The PDK used here is ASAP7 with modified .lib files: the timing, capacitance and power values were changed, while the .lef, .gds and wire RC files are unchanged. All results below are for the modified .lib, and differ from what the original PDK gives.

===== config.mk =====
export PLATFORM = asap7
export DESIGN_NAME = operand_bypass_unit
export DESIGN_NICKNAME = d
export VERILOG_FILES = /design/src/rtl/operand_bypass_unit.sv
export SDC_FILE = /design/constraint.sdc
export NUM_CORES = 1
export LEC_CHECK = 0
export BC_NLDM_LIB_FILES = /design/modified/asap7sc7p5t_AO_RVT_FF_nldm_211120.lib /design/modified/asap7sc7p5t_INVBUF_RVT_FF_nldm_220122.lib /design/modified/asap7sc7p5t_OA_RVT_FF_nldm_211120.lib /design/modified/asap7sc7p5t_SIMPLE_RVT_FF_nldm_211120.lib /design/modified/asap7sc7p5t_SEQ_RVT_FF_nldm_220123.lib
export BUFFER_PORTS_ARGS = -buffer_cell BUFx2_ASAP7_75t_R
export CAP_MARGIN = 0
export CORE_UTILIZATION = 45
export CORNER = BC
export CTS_BUF_LIST = BUFx8_ASAP7_75t_R
export DETAILED_ROUTE_END_ITERATION = 12
export PLACE_DENSITY = 0.8
export SLEW_MARGIN = 25
export SYNTH_ARGS = -nofsm -noshare
export SYNTH_HDL_FRONTEND = slang
export SYNTH_SLANG_ARGS = --single-unit

===== constraint.sdc =====
# times in ps, capacitances in fF
create_clock -name clk -period 740 [get_ports clk]
set_input_delay 222 -clock clk [delete_from_list [all_inputs] [get_ports clk]]
set_output_delay 222 -clock clk [all_outputs]
set_load 2 [all_outputs]

===== src/rtl/operand_bypass_unit.sv =====
// EX-stage forwarding network: picks the youngest matching in-flight result per source operand,
// zero-latency combinational lookup; a load-use match holds EX (one bubble) and is counted.
module operand_bypass_unit #(
    parameter int XLEN    = 64,
    parameter int NUM_SRC = 2,
    parameter int DEPTH   = 2,
    parameter int RADDR_W = 5,
    parameter int SEL_W   = $clog2(DEPTH + 1)
) (
    input  logic                       clk,
    input  logic                       rst_n,
    input  logic                       flush,
    input  logic                       stall_in,
    input  logic                       ex_valid,
    input  logic                       ex_reg_write,
    input  logic                       ex_is_load,
    input  logic [RADDR_W-1:0]         ex_rd,
    input  logic [XLEN-1:0]            ex_result,
    input  logic [XLEN-1:0]            mem_rdata,
    input  logic [NUM_SRC*RADDR_W-1:0] src_addr,
    input  logic [NUM_SRC*XLEN-1:0]    src_data,
    output logic [NUM_SRC*XLEN-1:0]    fwd_data,
    output logic [NUM_SRC*SEL_W-1:0]   fwd_sel,
    output logic                       load_use_hazard,
    output logic [31:0]                hazard_count
);

    logic [DEPTH-1:0]              valid_q, valid_d;
    logic [DEPTH-1:0][RADDR_W-1:0] rd_q, rd_d;
    logic [DEPTH-1:0][XLEN-1:0]    data_q, data_d;
    // Only entry[0] can hold a pending load: the shift into entry[1] fills in mem_rdata.
    logic                          pend_q, pend_d;
    logic [31:0]                   hazard_count_q, hazard_count_d;
    logic [NUM_SRC-1:0]            src_haz;

    always_comb begin
        fwd_data = '0;
        fwd_sel  = '0;
        src_haz  = '0;
        for (int i = 0; i < NUM_SRC; i++) begin
            logic [RADDR_W-1:0] addr;
            logic [XLEN-1:0]    data;
            logic [SEL_W-1:0]   sel;
            logic               pend_win;
            addr     = src_addr[i*RADDR_W +: RADDR_W];
            data     = src_data[i*XLEN +: XLEN];
            sel      = '0;
            pend_win = 1'b0;
            // Walk oldest to youngest so the lowest matching index is the one kept.
            for (int k = DEPTH - 1; k >= 0; k--) begin
                if (valid_q[k] && (rd_q[k] == addr) && (addr != '0)) begin
                    sel      = SEL_W'(k + 1);
                    data     = data_q[k];
                    pend_win = (k == 0) ? pend_q : 1'b0;
                end
            end
            fwd_data[i*XLEN +: XLEN]   = data;
            fwd_sel[i*SEL_W +: SEL_W]  = sel;
            src_haz[i]                 = pend_win;
        end
    end

    assign load_use_hazard = ex_valid && (|src_haz);

    always_comb begin
        valid_d = valid_q;
        rd_d    = rd_q;
        data_d  = data_q;
        pend_d  = pend_q;
        if (flush) begin
            valid_d = '0;
        end else if (!stall_in) begin
            for (int k = DEPTH - 1; k >= 1; k--) begin
                valid_d[k] = valid_q[k-1];
                rd_d[k]    = rd_q[k-1];
                data_d[k]  = data_q[k-1];
            end
            if (pend_q) begin
                data_d[1] = mem_rdata;
            end
            valid_d[0] = ex_valid && ex_reg_write && (ex_rd != '0) && !load_use_hazard;
            rd_d[0]    = ex_rd;
            data_d[0]  = ex_result;
            pend_d     = ex_is_load;
        end
    end

    always_comb begin
        hazard_count_d = hazard_count_q;
        if (load_use_hazard && (hazard_count_q != 32'hFFFF_FFFF)) begin
            hazard_count_d = hazard_count_q + 32'd1;
        end
    end

    always_ff @(posedge clk) begin
        if (!rst_n) begin
            valid_q        <= '0;
            rd_q           <= '0;
            data_q         <= '0;
            pend_q         <= 1'b0;
            hazard_count_q <= '0;
        end else begin
            valid_q        <= valid_d;
            rd_q           <= rd_d;
            data_q         <= data_d;
            pend_q         <= pend_d;
            hazard_count_q <= hazard_count_d;
        end
    end

    assign hazard_count = hazard_count_q;

endmodule


===== asap7_excerpts/config.mk =====
# Some lines of asap7/config.mk
# The design's config.mk overrides what is set with ?=.
export DONT_USE_CELLS          = *x1p*_ASAP7* *xp*_ASAP7*
export DONT_USE_CELLS          += SDF* ICG*
export IO_PLACER_H             ?= M4
export IO_PLACER_V             ?= M5
export MIN_ROUTING_LAYER       ?= M2
export MIN_CLK_ROUTING_LAYER   ?= M4
export MAX_ROUTING_LAYER       ?= M7

===== asap7_excerpts/tech.lef =====
# Some lines of asap7/lef/asap7_tech_1x_201209.lef
LAYER M1
  TYPE ROUTING ;
  DIRECTION VERTICAL ;
  PITCH 0.036 ;
  WIDTH 0.018 ;
END M1
LAYER M2
  TYPE ROUTING ;
  DIRECTION HORIZONTAL ;
  WIDTH 0.018 ;
  PITCH 0.045 0.036 ;
END M2
LAYER M3
  TYPE ROUTING ;
  DIRECTION VERTICAL ;
  PITCH 0.036 ;
  WIDTH 0.018 ;
END M3
LAYER M4
  TYPE ROUTING ;
  DIRECTION HORIZONTAL ;
  PITCH 0.048 ;
  WIDTH 0.024 ;
END M4
LAYER M5
  TYPE ROUTING ;
  DIRECTION VERTICAL ;
  PITCH 0.048 ;
  WIDTH 0.024 ;
END M5
LAYER M6
  TYPE ROUTING ;
  DIRECTION HORIZONTAL ;
  PITCH 0.064 ;
  WIDTH 0.032 ;
END M6
LAYER M7
  TYPE ROUTING ;
  DIRECTION VERTICAL ;
  PITCH 0.064 ;
  WIDTH 0.032 ;
  TYPE ROUTING ;
  DIRECTION VERTICAL ;
END M7
# Some lines of asap7/lef/asap7sc7p5t_28_R_1x_220121a.lef
SITE asap7sc7p5t
  CLASS CORE ;
  SIZE 0.054 BY 0.270 ;
END asap7sc7p5t

===== asap7_excerpts/setRC.tcl =====
# Some lines of asap7/setRC.tcl
# Resistance in kohm and capacitance in fF, per um of wire. Final timing uses extracted values instead.
set_layer_rc -layer M2 -resistance 4.62311E-02 -capacitance 1.84542E-01
set_layer_rc -layer M3 -resistance 3.63251E-02 -capacitance 1.53955E-01
set_layer_rc -layer M4 -resistance 2.03083E-02 -capacitance 1.89434E-01
set_layer_rc -layer M5 -resistance 1.93005E-02 -capacitance 1.71593E-01
set_layer_rc -layer M6 -resistance 1.18619E-02 -capacitance 1.76146E-01
set_layer_rc -layer M7 -resistance 1.25311E-02 -capacitance 1.47030E-01
set_wire_rc -signal -resistance 3.23151E-02 -capacitance 1.73323E-01
set_wire_rc -clock -resistance 5.13971E-02 -capacitance 1.44549E-01

===== asap7_excerpts/modified/cells.lib =====
/* modified .lib (not the original values) */
/* Excerpt of the modified library that the flow read. It holds, for a selection of cell families,
   the type with the most total area after synthesis (run 1). Some cells of the worst setup path
   after layout (run 1) are included. Delay tables are given for some arcs of that path, cut to the
   rows and columns near its slews and loads. Of an arc's conditions, only those that set its delay
   on the path are kept. Further tables are examples, with their first few index points only. All
   files have the units and conditions of the first. Everything else is left out. */
/* /design/modified/asap7sc7p5t_AO_RVT_FF_nldm_211120.lib (modified) */
library (asap7sc7p5t_AO_RVT_FF_nldm_211120) {
  delay_model : table_lookup;
  capacitive_load_unit (1,ff);
  leakage_power_unit : "1pW";
  time_unit : "1ps";
  voltage_unit : "1V";
  nom_voltage : 0.77;
  lu_table_template (delay_template_7x7_x1) {
    variable_1 : input_net_transition;
    variable_2 : total_output_net_capacitance;
  }
  cell (AOI21x1_ASAP7_75t_R) {
    area : 0.11664;
    leakage_power () {
      value : 137.347;
    }
    pin (Y) {
      direction : output;
      function : "(!A1 * !B) + (!A2 * !B)";
      max_capacitance : 23.04;
      timing () {
        related_pin : "B";
        timing_sense : negative_unate;
        timing_type : combinational;
        when : "(A1 * !A2)";
        cell_rise (delay_template_7x7_x1) {
          index_1 ("5, 10, 20");
          index_2 ("0.72, 1.44");
          values ( \
            "10.8312, 13.5425", \
            "12.9338, 15.6765", \
            "16.3653, 19.8122" \
          );
        }
      }
    }
    pin (A1) {
      direction : input;
      capacitance : 1.38856;
    }
    pin (A2) {
      direction : input;
      capacitance : 1.22054;
    }
    pin (B) {
      direction : input;
      capacitance : 1.39061;
    }
  }
}
/* /design/modified/asap7sc7p5t_INVBUF_RVT_FF_nldm_220122.lib (modified) */
library (asap7sc7p5t_INVBUF_RVT_FF_nldm_211120) {
  lu_table_template (delay_template_7x7_x1) {
    variable_1 : input_net_transition;
    variable_2 : total_output_net_capacitance;
  }
  cell (BUFx2_ASAP7_75t_R) {
    area : 0.0729;
    leakage_power () {
      value : 120.03;
    }
    pin (Y) {
      direction : output;
      function : "A";
      max_capacitance : 92.16;
      timing () {
        related_pin : "A";
        timing_sense : positive_unate;
        timing_type : combinational;
        cell_rise (delay_template_7x7_x1) {
          index_1 ("5, 10, 20, 40, 80");
          index_2 ("1.44, 2.88, 5.76");
          values ( \
            "11.9347, 14.0856, 17.8996", \
            "13.3688, 15.5142, 19.3305", \
            "15.9102, 18.0422, 21.8489", \
            "19.3605, 21.5611, 25.3804", \
            "23.8116, 26.1344, 30.0429" \
          );
        }
      }
    }
    pin (A) {
      direction : input;
      capacitance : 0.600124;
    }
  }
  cell (INVx1_ASAP7_75t_R) {
    area : 0.04374;
    leakage_power () {
      value : 48.9243;
    }
    pin (Y) {
      direction : output;
      function : "!A";
      max_capacitance : 46.08;
      timing () {
        related_pin : "A";
        timing_sense : negative_unate;
        timing_type : combinational;
        cell_rise (delay_template_7x7_x1) {
          index_1 ("5, 10");
          index_2 ("0.72, 1.44");
          values ( \
            "4.58177, 6.32393", \
            "5.88563, 7.80744" \
          );
        }
      }
    }
    pin (A) {
      direction : input;
      capacitance : 0.875156;
    }
  }
}
/* /design/modified/asap7sc7p5t_OA_RVT_FF_nldm_211120.lib (modified) */
library (asap7sc7p5t_OA_RVT_FF_nldm_211120) {
  lu_table_template (delay_template_7x7_x1) {
    variable_1 : input_net_transition;
    variable_2 : total_output_net_capacitance;
  }
  power_lut_template (power_template_7x7_x1) {
    variable_1 : input_transition_time;
    variable_2 : total_output_net_capacitance;
  }
  cell (OA211x2_ASAP7_75t_R) {
    area : 0.11664;
    leakage_power () {
      value : 160.41;
    }
    pin (Y) {
      direction : output;
      function : "(A1 * B * C) + (A2 * B * C)";
      max_capacitance : 92.16;
      timing () {
        related_pin : "C";
        timing_sense : positive_unate;
        timing_type : combinational;
        when : "(A1 * A2 * B)";
        cell_fall (delay_template_7x7_x1) {
          index_1 ("40, 80, 160");
          index_2 ("1.44, 2.88, 5.76");
          values ( \
            "39.046, 41.9706, 46.5695", \
            "51.105, 54.2167, 59.0118", \
            "68.6112, 72.0345, 77.2663" \
          );
        }
      }
      internal_power () {
        related_pin : "C";
        when : "(!A1 * A2 * B)";
        rise_power (power_template_7x7_x1) {
          index_1 ("5, 10");
          index_2 ("1.44, 2.88, 5.76");
          values ( \
            "0.251546, 0.258122, 0.268243", \
            "0.249213, 0.255566, 0.265775" \
          );
        }
      }
    }
    pin (A1) {
      direction : input;
      capacitance : 0.649399;
    }
    pin (A2) {
      direction : input;
      capacitance : 0.684503;
    }
    pin (B) {
      direction : input;
      capacitance : 0.52442;
    }
    pin (C) {
      direction : input;
      capacitance : 0.536713;
    }
  }
}
/* /design/modified/asap7sc7p5t_SIMPLE_RVT_FF_nldm_211120.lib (modified) */
library (asap7sc7p5t_SIMPLE_RVT_FF_nldm_250407) {
  lu_table_template (delay_template_7x7) {
    variable_1 : input_net_transition;
    variable_2 : total_output_net_capacitance;
  }
  power_lut_template (power_template_7x7) {
    variable_1 : input_transition_time;
    variable_2 : total_output_net_capacitance;
  }
  cell (AND5x2_ASAP7_75t_R) {
    area : 0.2916;
    cell_leakage_power : 160.974;
    leakage_power () {
      value : 160.974;
    }
    pin (Y) {
      direction : output;
      function : "(A * B * C * D * E)";
      max_capacitance : 368.64;
      timing () {
        related_pin : "D";
        timing_sense : positive_unate;
        timing_type : combinational;
        cell_rise (delay_template_7x7) {
          index_1 ("20, 40, 80");
          index_2 ("5.76, 11.52, 23.04");
          values ( \
            "55.9354, 69.1834, 92.8137", \
            "59.4586, 72.7912, 96.3997", \
            "64.0014, 77.5575, 101.491" \
          );
        }
      }
    }
    pin (A) {
      direction : input;
      capacitance : 1.21703;
    }
    pin (B) {
      direction : input;
      capacitance : 1.16323;
    }
    pin (C) {
      direction : input;
      capacitance : 1.19884;
    }
    pin (D) {
      direction : input;
      capacitance : 1.16154;
    }
    pin (E) {
      direction : input;
      capacitance : 1.14841;
    }
  }
  cell (NAND2x1_ASAP7_75t_R) {
    area : 0.08748;
    cell_leakage_power : 75.2135;
    leakage_power () {
      value : 75.2135;
    }
    pin (Y) {
      direction : output;
      function : "(!A) + (!B)";
      max_capacitance : 46.08;
      internal_power () {
        related_pin : "B";
        rise_power (power_template_7x7) {
          index_1 ("5, 10");
          index_2 ("0.72, 1.44");
          values ( \
            "0.230503, 0.252014", \
            "0.210232, 0.228896" \
          );
        }
      }
    }
    pin (A) {
      direction : input;
      capacitance : 1.12214;
    }
    pin (B) {
      direction : input;
      capacitance : 1.12377;
    }
  }
  cell (NAND2x2_ASAP7_75t_R) {
    area : 0.1458;
    pin (Y) {
      direction : output;
      function : "(!A) + (!B)";
      max_capacitance : 92.16;
      timing () {
        related_pin : "B";
        timing_sense : negative_unate;
        timing_type : combinational;
        cell_fall (delay_template_7x7) {
          index_1 ("10, 20, 40");
          index_2 ("1.44, 2.88, 5.76");
          values ( \
            "10.329, 13.346, 18.2946", \
            "12.4921, 16.4757, 22.7941", \
            "14.9392, 20.2617, 28.6556" \
          );
        }
      }
    }
    pin (A) {
      direction : input;
      capacitance : 2.18305;
    }
    pin (B) {
      direction : input;
      capacitance : 2.31063;
    }
  }
  cell (NOR2x1_ASAP7_75t_R) {
    area : 0.08748;
    cell_leakage_power : 60.5522;
    leakage_power () {
      value : 60.5522;
    }
    pin (Y) {
      direction : output;
      function : "(!A * !B)";
      max_capacitance : 46.08;
      timing () {
        related_pin : "A";
        timing_sense : negative_unate;
        timing_type : combinational;
        cell_rise (delay_template_7x7) {
          index_1 ("5, 10, 20");
          index_2 ("0.72, 1.44, 2.88");
          values ( \
            "6.10934, 7.81028, 11.1371", \
            "7.20671, 8.96194, 12.3054", \
            "8.62048, 10.7132, 14.4283" \
          );
        }
      }
    }
    pin (A) {
      direction : input;
      capacitance : 1.29643;
    }
    pin (B) {
      direction : input;
      capacitance : 1.31399;
    }
  }
  cell (OR3x1_ASAP7_75t_R) {
    area : 0.08748;
    cell_leakage_power : 136.149;
    leakage_power () {
      value : 136.149;
    }
    pin (Y) {
      direction : output;
      function : "(A) + (B) + (C)";
      max_capacitance : 46.08;
      timing () {
        related_pin : "A";
        timing_sense : positive_unate;
        timing_type : combinational;
        cell_rise (delay_template_7x7) {
          index_1 ("5, 10, 20");
          index_2 ("0.72, 1.44");
          values ( \
            "10.385, 12.5487", \
            "11.8479, 14.0144", \
            "13.8461, 16.0439" \
          );
        }
      }
    }
    pin (A) {
      direction : input;
      capacitance : 0.673306;
    }
    pin (B) {
      direction : input;
      capacitance : 0.631583;
    }
    pin (C) {
      direction : input;
      capacitance : 0.665656;
    }
  }
  cell (XOR2x1_ASAP7_75t_R) {
    area : 0.17496;
    pin (Y) {
      direction : output;
      function : "(A * !B) + (!A * B)";
      max_capacitance : 46.08;
      timing () {
        related_pin : "B";
        timing_sense : positive_unate;
        timing_type : combinational;
        when : "!A";
        cell_rise (delay_template_7x7) {
          index_1 ("5, 10, 20");
          index_2 ("0.72, 1.44");
          values ( \
            "15.8372, 18.0732", \
            "17.2928, 19.5477", \
            "19.5423, 21.8841" \
          );
        }
      }
    }
    pin (A) {
      direction : input;
      capacitance : 2.24459;
    }
    pin (B) {
      direction : input;
      capacitance : 2.23993;
    }
  }
  cell (XOR2x2_ASAP7_75t_R) {
    area : 0.16038;
    cell_leakage_power : 175.069;
    leakage_power () {
      value : 175.069;
    }
    pin (Y) {
      direction : output;
      function : "(A * !B) + (!A * B)";
      max_capacitance : 92.16;
    }
    pin (A) {
      direction : input;
      capacitance : 1.31449;
    }
    pin (B) {
      direction : input;
      capacitance : 1.4279;
    }
  }
}
/* /design/modified/asap7sc7p5t_SEQ_RVT_FF_nldm_220123.lib (modified) */
library (asap7sc7p5t_SEQ_RVT_FF_nldm_220123) {
  lu_table_template (delay_template_7x7) {
    variable_1 : input_net_transition;
    variable_2 : total_output_net_capacitance;
  }
  power_lut_template (passive_power_template_7x1) {
    variable_1 : input_transition_time;
  }
  cell (DFFHQNx1_ASAP7_75t_R) {
    area : 0.2916;
    leakage_power () {
      value : 207.963;
    }
    pin (QN) {
      direction : output;
      function : "IQN";
      max_capacitance : 46.08;
      timing () {
        related_pin : "CLK";
        timing_sense : non_unate;
        timing_type : rising_edge;
        cell_rise (delay_template_7x7) {
          index_1 ("5, 10");
          index_2 ("0.72, 1.44, 2.88");
          values ( \
            "31.3921, 34.4902, 39.5556", \
            "32.8549, 35.9159, 40.9871" \
          );
        }
      }
    }
    pin (CLK) {
      direction : input;
      capacitance : 0.553331;
      internal_power () {
        when : "(!D * !QN)";
        fall_power (passive_power_template_7x1) {
          index_1 ("5, 10");
          values ( \
            "0.832129, 0.825412" \
          );
        }
      }
    }
    pin (D) {
      direction : input;
      capacitance : 0.658631;
    }
    ff (IQN,IQNN) {
      clocked_on : "CLK";
      next_state : "!D";
    }
  }
}

Results with the modified .lib:
# Cells and area after synthesis (run 1), for the excerpt's cell types
# synth_cell_usage
cell_type	n	area_um2
DFFHQNx1	173	50.447
OA211x2	287	33.476
NAND2x1	339	29.656
AOI21x1	134	15.630
BUFx2	121	8.821
INVx1	48	2.100
OR3x1	21	1.837
XOR2x2	6	0.962
XOR2x1	5	0.875
NOR2x1	7	0.612
AND5x2	2	0.583
types not in the excerpt (22)	153	17.613
all cells	1296	162.611

# Cell delays on the worst setup path of the routed design (run 1)
# Extracted parasitics: loads include the wires, and delays are computed at the effective capacitance, not at the whole load.
# layout_path_start
kind	input to output
port_arrival_ps	222.0
# layout_path_arcs
cell_type	pins	edge_in_out	input_wire_delay_ps	in_slew_ps	load_fF	arc_delay_ps	out_arrival_ps
BUFx2	A to Y	rise to rise	0.0	0.1	4.45	14.6	236.6
XOR2x1	B to Y	rise to rise	0.3	15.7	1.21	20.1	257.1
AND5x2	D to Y	rise to rise	0.1	21.2	3.61	50.9	308.1
NAND2x2	B to Y	rise to fall	0.8	27.7	3.31	19.0	327.9
BUFx3	A to Y	fall to fall	0.2	24.8	41.28	33.5	361.6
OA211x2	C to Y	fall to fall	30.2	115.1	1.68	59.3	451.1
AOI21x1	B to Y	fall to rise	0.2	14.7	0.90	15.3	466.6
BUFx2	A to Y	rise to rise	0.1	20.6	2.15	17.0	483.7
# layout_capture
arrival_ps	483.9
t_required_ps	518.0
setup_slack_ps	34.1

Results with the modified .lib:
==> flow_summary.ini, run 1 <==
[critical_path]
setup.worst_path.start = src_addr[0]
crit_top_cell = BUFx2
critPathLaunchType = input pin
worstPathMaxFanout = 52
reg2reg_from = rd_q[3]
crit_chain = BUFx2 -> XOR2x1 -> AND5x2 -> NAND2x2 -> BUFx3 -> OA211x2 -> AOI21x1 -> BUFx2
slowest_stage = OA211x2
required_ps = 518
worst_path_largest_cell_delay_ps = 59
crit_type = in -> out
critPathArrivalTime_ps = 484
worstSetupEndpointType = primary output

[timing]
max_freq_mhz = 1420
fin_tns_setup_ps = 0
tightestPinTransition_ps = 351
relSlewSlack_pct = -9.79
finalHoldViolCount = 0
finalSetupViolations = 0
rsz0062_at_grt = false
finClkSkew_ps = 4.26
slew_violations = 53
finalCritPeriodShare_pct = 95.4
fin_crit_ps = 706

[clocking]
htree_levels = 4
ctsResizeCount = 0
cts_made_buffers = 17
cts-root-buf = BUFx8
cts_setup_buffers = 0
holdBufCountCts = 0
clockBufferDepth = 2
cts.sinks = 173
cts_tree = built
clock_latency_ps = 49
cts.clk_slew.worst_paths_ps = 16

[synthesis]
synth_top_area_share_pct = 31.0
ys_async_sr_fraction_pct = 0
ys.flop_type = DFFHQNx1
ys_types = 33
synth_area_leaders = DFFHQNx1 31%, OA211x2 21%, NAND2x1 18%
synth_fp_nets = 1574
netlist_area_sq_um = 163
synth_seq_cells = 173
netlist_instances = 1296
yosysWarnings = 1
yosysTopAreaCell = DFFHQNx1
syn-mean-instance-area_sq_um = 0.125
ys_seq_area_share_pct = 31.0

[floorplanning]
ios = 443
die_x_microns = 21.0
dieHeight_microns = 21.0
core_sq_um = 358
row_count = 70
initial_core_util_pct = 45.4
dieArea_sq_um = 441

[grt]
grt_pass1_wl_mm = 7.25
grt-ovfl-total = 0
grt_max_degree = 123
gr-usage-all-layers_pct = 12.9
first_global_vias = 13489

[final_layout]
num-nets-final = 1950
multiInputGateArea_sq_um = 101
ff_latch_area_sq_um = 50.4
area_growth_pct = 22.5
final_util_pct = 55.6
drive_gt1_share_pct = 50.3
n_antenna_cell = 0
nFillCells = 1804

[routing]
wl_m4_microns = 730
m3_length_mm = 2.12
routedLengthm2_mm = 1.66
vias = 14556
drtPass1Iterations = 4
ant_nets = 0
drtIter0Drc = 386
via_per_inst = 7.98
drc = 0
wire_per_inst_microns = 2.64
routed_wl_mm = 4.83

[pwr]
finalPower_mw = 1.01
power_leakage_nw = 164
p_per_area_nw_per_um2 = 5080
irDropWorstVdd_uv = 1930

[placement]
dp_hpwl_mm = 3.65
gp_congestion = 0.605
portBuffers = 442

[hold_path]
min-delay-start = hazard_count[31]
hp-class = reg -> reg

[flow_run]
cap_violations = 0

[status]
violations = max-slew violations
outcome = finished with violations
final timing paths:
kind              cells after the start                to  slack (ps)
setup reg to reg                      7  hazard_count[19]         368
hold / removal                        1  hazard_count[31]          43
setup / recovery                      8      fwd_data[32]          34
hold reg to reg                       1  hazard_count[31]          43
report_power, final:
group | leakage [nW] | internal, mW | switching [mW]
sequential | 38.8 | 0.428 | 0.0328
clock | 5.19 | 0.164 | 0.164
combinational | 120 | 0.129 | 0.0951
total | 164 | 0.720 | 0.292
layer usage:
layer | vias up | GRT usage [%] | part of all wire, %
M1 | 5376 | - | -
M2 | 7655 | 29.4 | 34
M3 | 1230 | 23.7 | 44
M4 | 293 | 5.38 | 15
M5 | 2 | 5.16 | 6.7
M6 | 0 | 0 | 0
M7 | - | 0 | 0
sequential cells by signal, indices dropped and copies added (netlist names):
signal,flops
data_q,128
hazard_count,32
rd_q,10
valid_q,2
pend_q,1
synth_stat cells, types with 7 or more instances:
master,instances
AOI21x1,134
BUFx2,121
DFFHQNx1,173
INVx1,48
NAND2x1,339
NOR2x1,7
OA211x2,287
OA21x2,8
OAI21x1,80
OR2x2,8
OR3x1,21
OR4x1,14
through the flow:
| stage | instance area, sq um | hold WS (ps) | setup WS, ps | cells |
|---|---|---|---|---|
| 2_1_floorplan | 163 | 40.5 | 103 | 1296 |
| 3_3_place_gp | 194 | 42.0 | 47.9 | 1791 |
| 3_5_place_dp | 194 | 43.0 | 49.5 | 1791 |
| 4_1_cts | 198 | 43.3 | 49.7 | 1823 |
| 5_1_grt | 199 | 44.8 | 26.2 | 1825 |
| 6_report | 199 | 43.2 | 34.1 | 1825 |
placed cells by master, fill, tap and decap left out, types with 3 or more instances in the layout:
master	instances
BUFx2	442
NAND2x1	336
OA211x2	287
DFFHQNx1	173
AOI21x1	134
OAI21x1	80
INVx1	45
BUFx3	26
OR3x1	21
BUFx8	17
OR4x1	13
BUFx6f	12
OA21x2	8
NOR2x1	7
OR2x2	7
XOR2x2	6
INVx5	6
OR5x1	5
XOR2x1	5
XNOR2x2	5
AND3x1	5
AOI211x1	5
INVx4	4
AO21x1	4
INVx3	4
NAND2x2	3
AND2x2	3
critical path: cells and delay by family:
family | cells | cell delay (ps)
xor+xnor | 1 | 20
buf+inv | 3 | 65
simple gates | 2 | 70
compound gates | 2 | 75
layout make-up:
type | count | area share [%]
multi-input combinational | 950 | 50.8
sequential | 173 | 25.3
timing repair buffer | 482 | 18.5
tap | 140 | 2.05
clock buffer | 17 | 1.49
inverter | 48 | 1.09
clock inverter | 15 | 0.703
logic make-up after synthesis:
family,Yosys count,share of synthesized area [%]
AOI/OAI and AO/OA,521,37.4
xor gates and xnor gates,16,1.62
buffers and inverters,173,7.02
DFF,173,31.0
and+or+nand+nor,413,22.9
No activity file was read; power rests on OpenSTA's default activity.
==> run 2, diff against run 1 <==
--- a/config.mk
+++ b/config.mk
@@ -10,7 +10,6 @@
 export CAP_MARGIN = 0
 export CORE_UTILIZATION = 45
 export CORNER = BC
-export CTS_BUF_LIST = BUFx8_ASAP7_75t_R
 export DETAILED_ROUTE_END_ITERATION = 12
 export PLACE_DENSITY = 0.8
 export SLEW_MARGIN = 25
Results with the modified .lib:
==> flow_summary.ini, run 2 (synthesis gave the netlist of run 1 again) <==
[clocking]
htree_levels = 4
cts_setup_buffers = 0
clockBufferDepth = 2
cts.sinks = 173
cts-root-buf = BUFx4
cts.clk_slew.worst_paths_ps = 14
holdBufCountCts = 0
ctsResizeCount = 0
cts_made_buffers = 17
cts_tree = built
clock_latency_ps = 62

[critical_path]
required_ps = 518
crit_top_cell = BUFx2
worstPathMaxFanout = 52
worstSetupEndpointType = primary output
critPathArrivalTime_ps = 484
worst_path_largest_cell_delay_ps = 59
crit_chain = BUFx2 -> XOR2x1 -> AND5x2 -> NAND2x2 -> BUFx3 -> OA211x2 -> AOI21x1 -> BUFx2
rrSetupSlack_ps = 367
r2r_end = hazard_count[19]
ff2ff_path_depth = 7
reg2reg_from = rd_q[3]
slowest_stage = OA211x2
critPathLaunchType = input pin
setup.worst_path.start = src_addr[0]
crit_type = in -> out

[placement]
gp_congestion = 0.605
portBuffers = 442
dp.cells = 1791
place_ws_ps = 49.5
dp_hpwl_mm = 3.65
placed_area_sq_um = 194

[final_layout]
n_antenna_cell = 0
final_cell_mix = 442 x BUFx2, 336 x NAND2x1, 287 x OA211x2
drive_gt1_share_pct = 50.3
final_cell_count_no_fill = 1825
num-nets-final = 1950
design_area_sq_um = 200
largest-register = data_q
final_common_cell = BUFx2
largest_reg_flops = 128
area_growth_pct = 23.1
nFillCells = 1810

[timing]
finalSetupViolations = 0
fin_crit_ps = 706
finalCritPeriodShare_pct = 95.4
finalHoldViolCount = 0
tightestPinTransition_ps = 342
fin_tns_setup_ps = 0
max_freq_mhz = 1420
setup_ws_ps = 34.2
rsz0062_at_grt = false
finClkSkew_ps = 4.79
slew_violations = 49
relSlewSlack_pct = -6.82

[floorplanning]
row_count = 70
dieHeight_microns = 21.0
dieArea_sq_um = 441
die_x_microns = 21.0
initial_core_util_pct = 45.4
ios = 443
core_sq_um = 358

[status]
outcome = finished with violations
violations = max-slew violations

[routing]
drc = 0
wire_per_inst_microns = 2.64
m3_length_mm = 2.12
ant_nets = 0
routed_wl_mm = 4.83
via_per_inst = 7.97
vias = 14549
routedLengthm2_mm = 1.64
drtIter0Drc = 396
drtPass1Iterations = 4
wl_m4_microns = 747

[hold_path]
min-delay-start = hazard_count[31]
hold_depth = 1
hp-class = reg -> reg
whs_endpoint = hazard_count[31]

[pwr]
power_leakage_nw = 166
irDropWorstVdd_uv = 2370
finalPower_mw = 1.10
p_per_area_nw_per_um2 = 5490

[grt]
first_global_vias = 13485
grt_pass1_wl_mm = 7.26
grt_max_degree = 123
gr-usage-all-layers_pct = 12.9
grt-ovfl-total = 0

[flow_run]
cap_violations = 0
## run 2: cell count changes in the layout (fill, tap and decap cells not counted), sizes merged
cell / before / now
BUF: 499 / 501
INV: 63 / 61
## run 2: stage by stage
stage	utilization (%)	hold slack (ps)
finish	55.9	43.6
CTS	55.7	43.2
global route	55.9	44.9
floorplan	-	40.5
detailed placement	54.2	43.0
global placement	54.2	42.0
## run 2: worst max-delay path by stage
stage / end / slack (ps) / cells past startpoint
floorplan: fwd_data[100] / 103 / 8
global placement: fwd_data[46] / 48 / 8
detailed placement: fwd_data[29] / 49 / 8
CTS: fwd_data[29] / 50 / 8
global route: fwd_data[32] / 26 / 8
finish: fwd_data[32] / 34 / 8
## run 2: report_power, final
part | total (mW) | switching (mW) | internal [mW]
clock network | 0.414 | 0.170 | 0.244
registers | 0.461 | 0.0328 | 0.429
logic | 0.224 | 0.0951 | 0.129
## run 2: critical path, delay by kind of cell
kind | cells | cell delay (ps)
AO/OA/AOI/OAI | 2 | 75
XOR/XNOR | 1 | 20
buffers and inverters | 3 | 65
AND/OR/NAND/NOR | 2 | 70
## run 2: final cells by class
type	instances	area [sq um]	area share (%)
clock buffer	19	4.24	2.12
clock inverter	13	1.25	0.626
inverter	48	2.17	1.08
multi-input combinational	950	101	50.5
sequential	173	50.4	25.2
tap	140	4.08	2.04
timing repair buffer	482	36.9	18.4
## run 2: per-layer routing
layer  share of wire, %  GRT usage, %
M6                    0             0
M5                  6.6          5.13
M3                   44          23.6
M2                   34          29.6
M4                   15          5.36
M7                    0             0
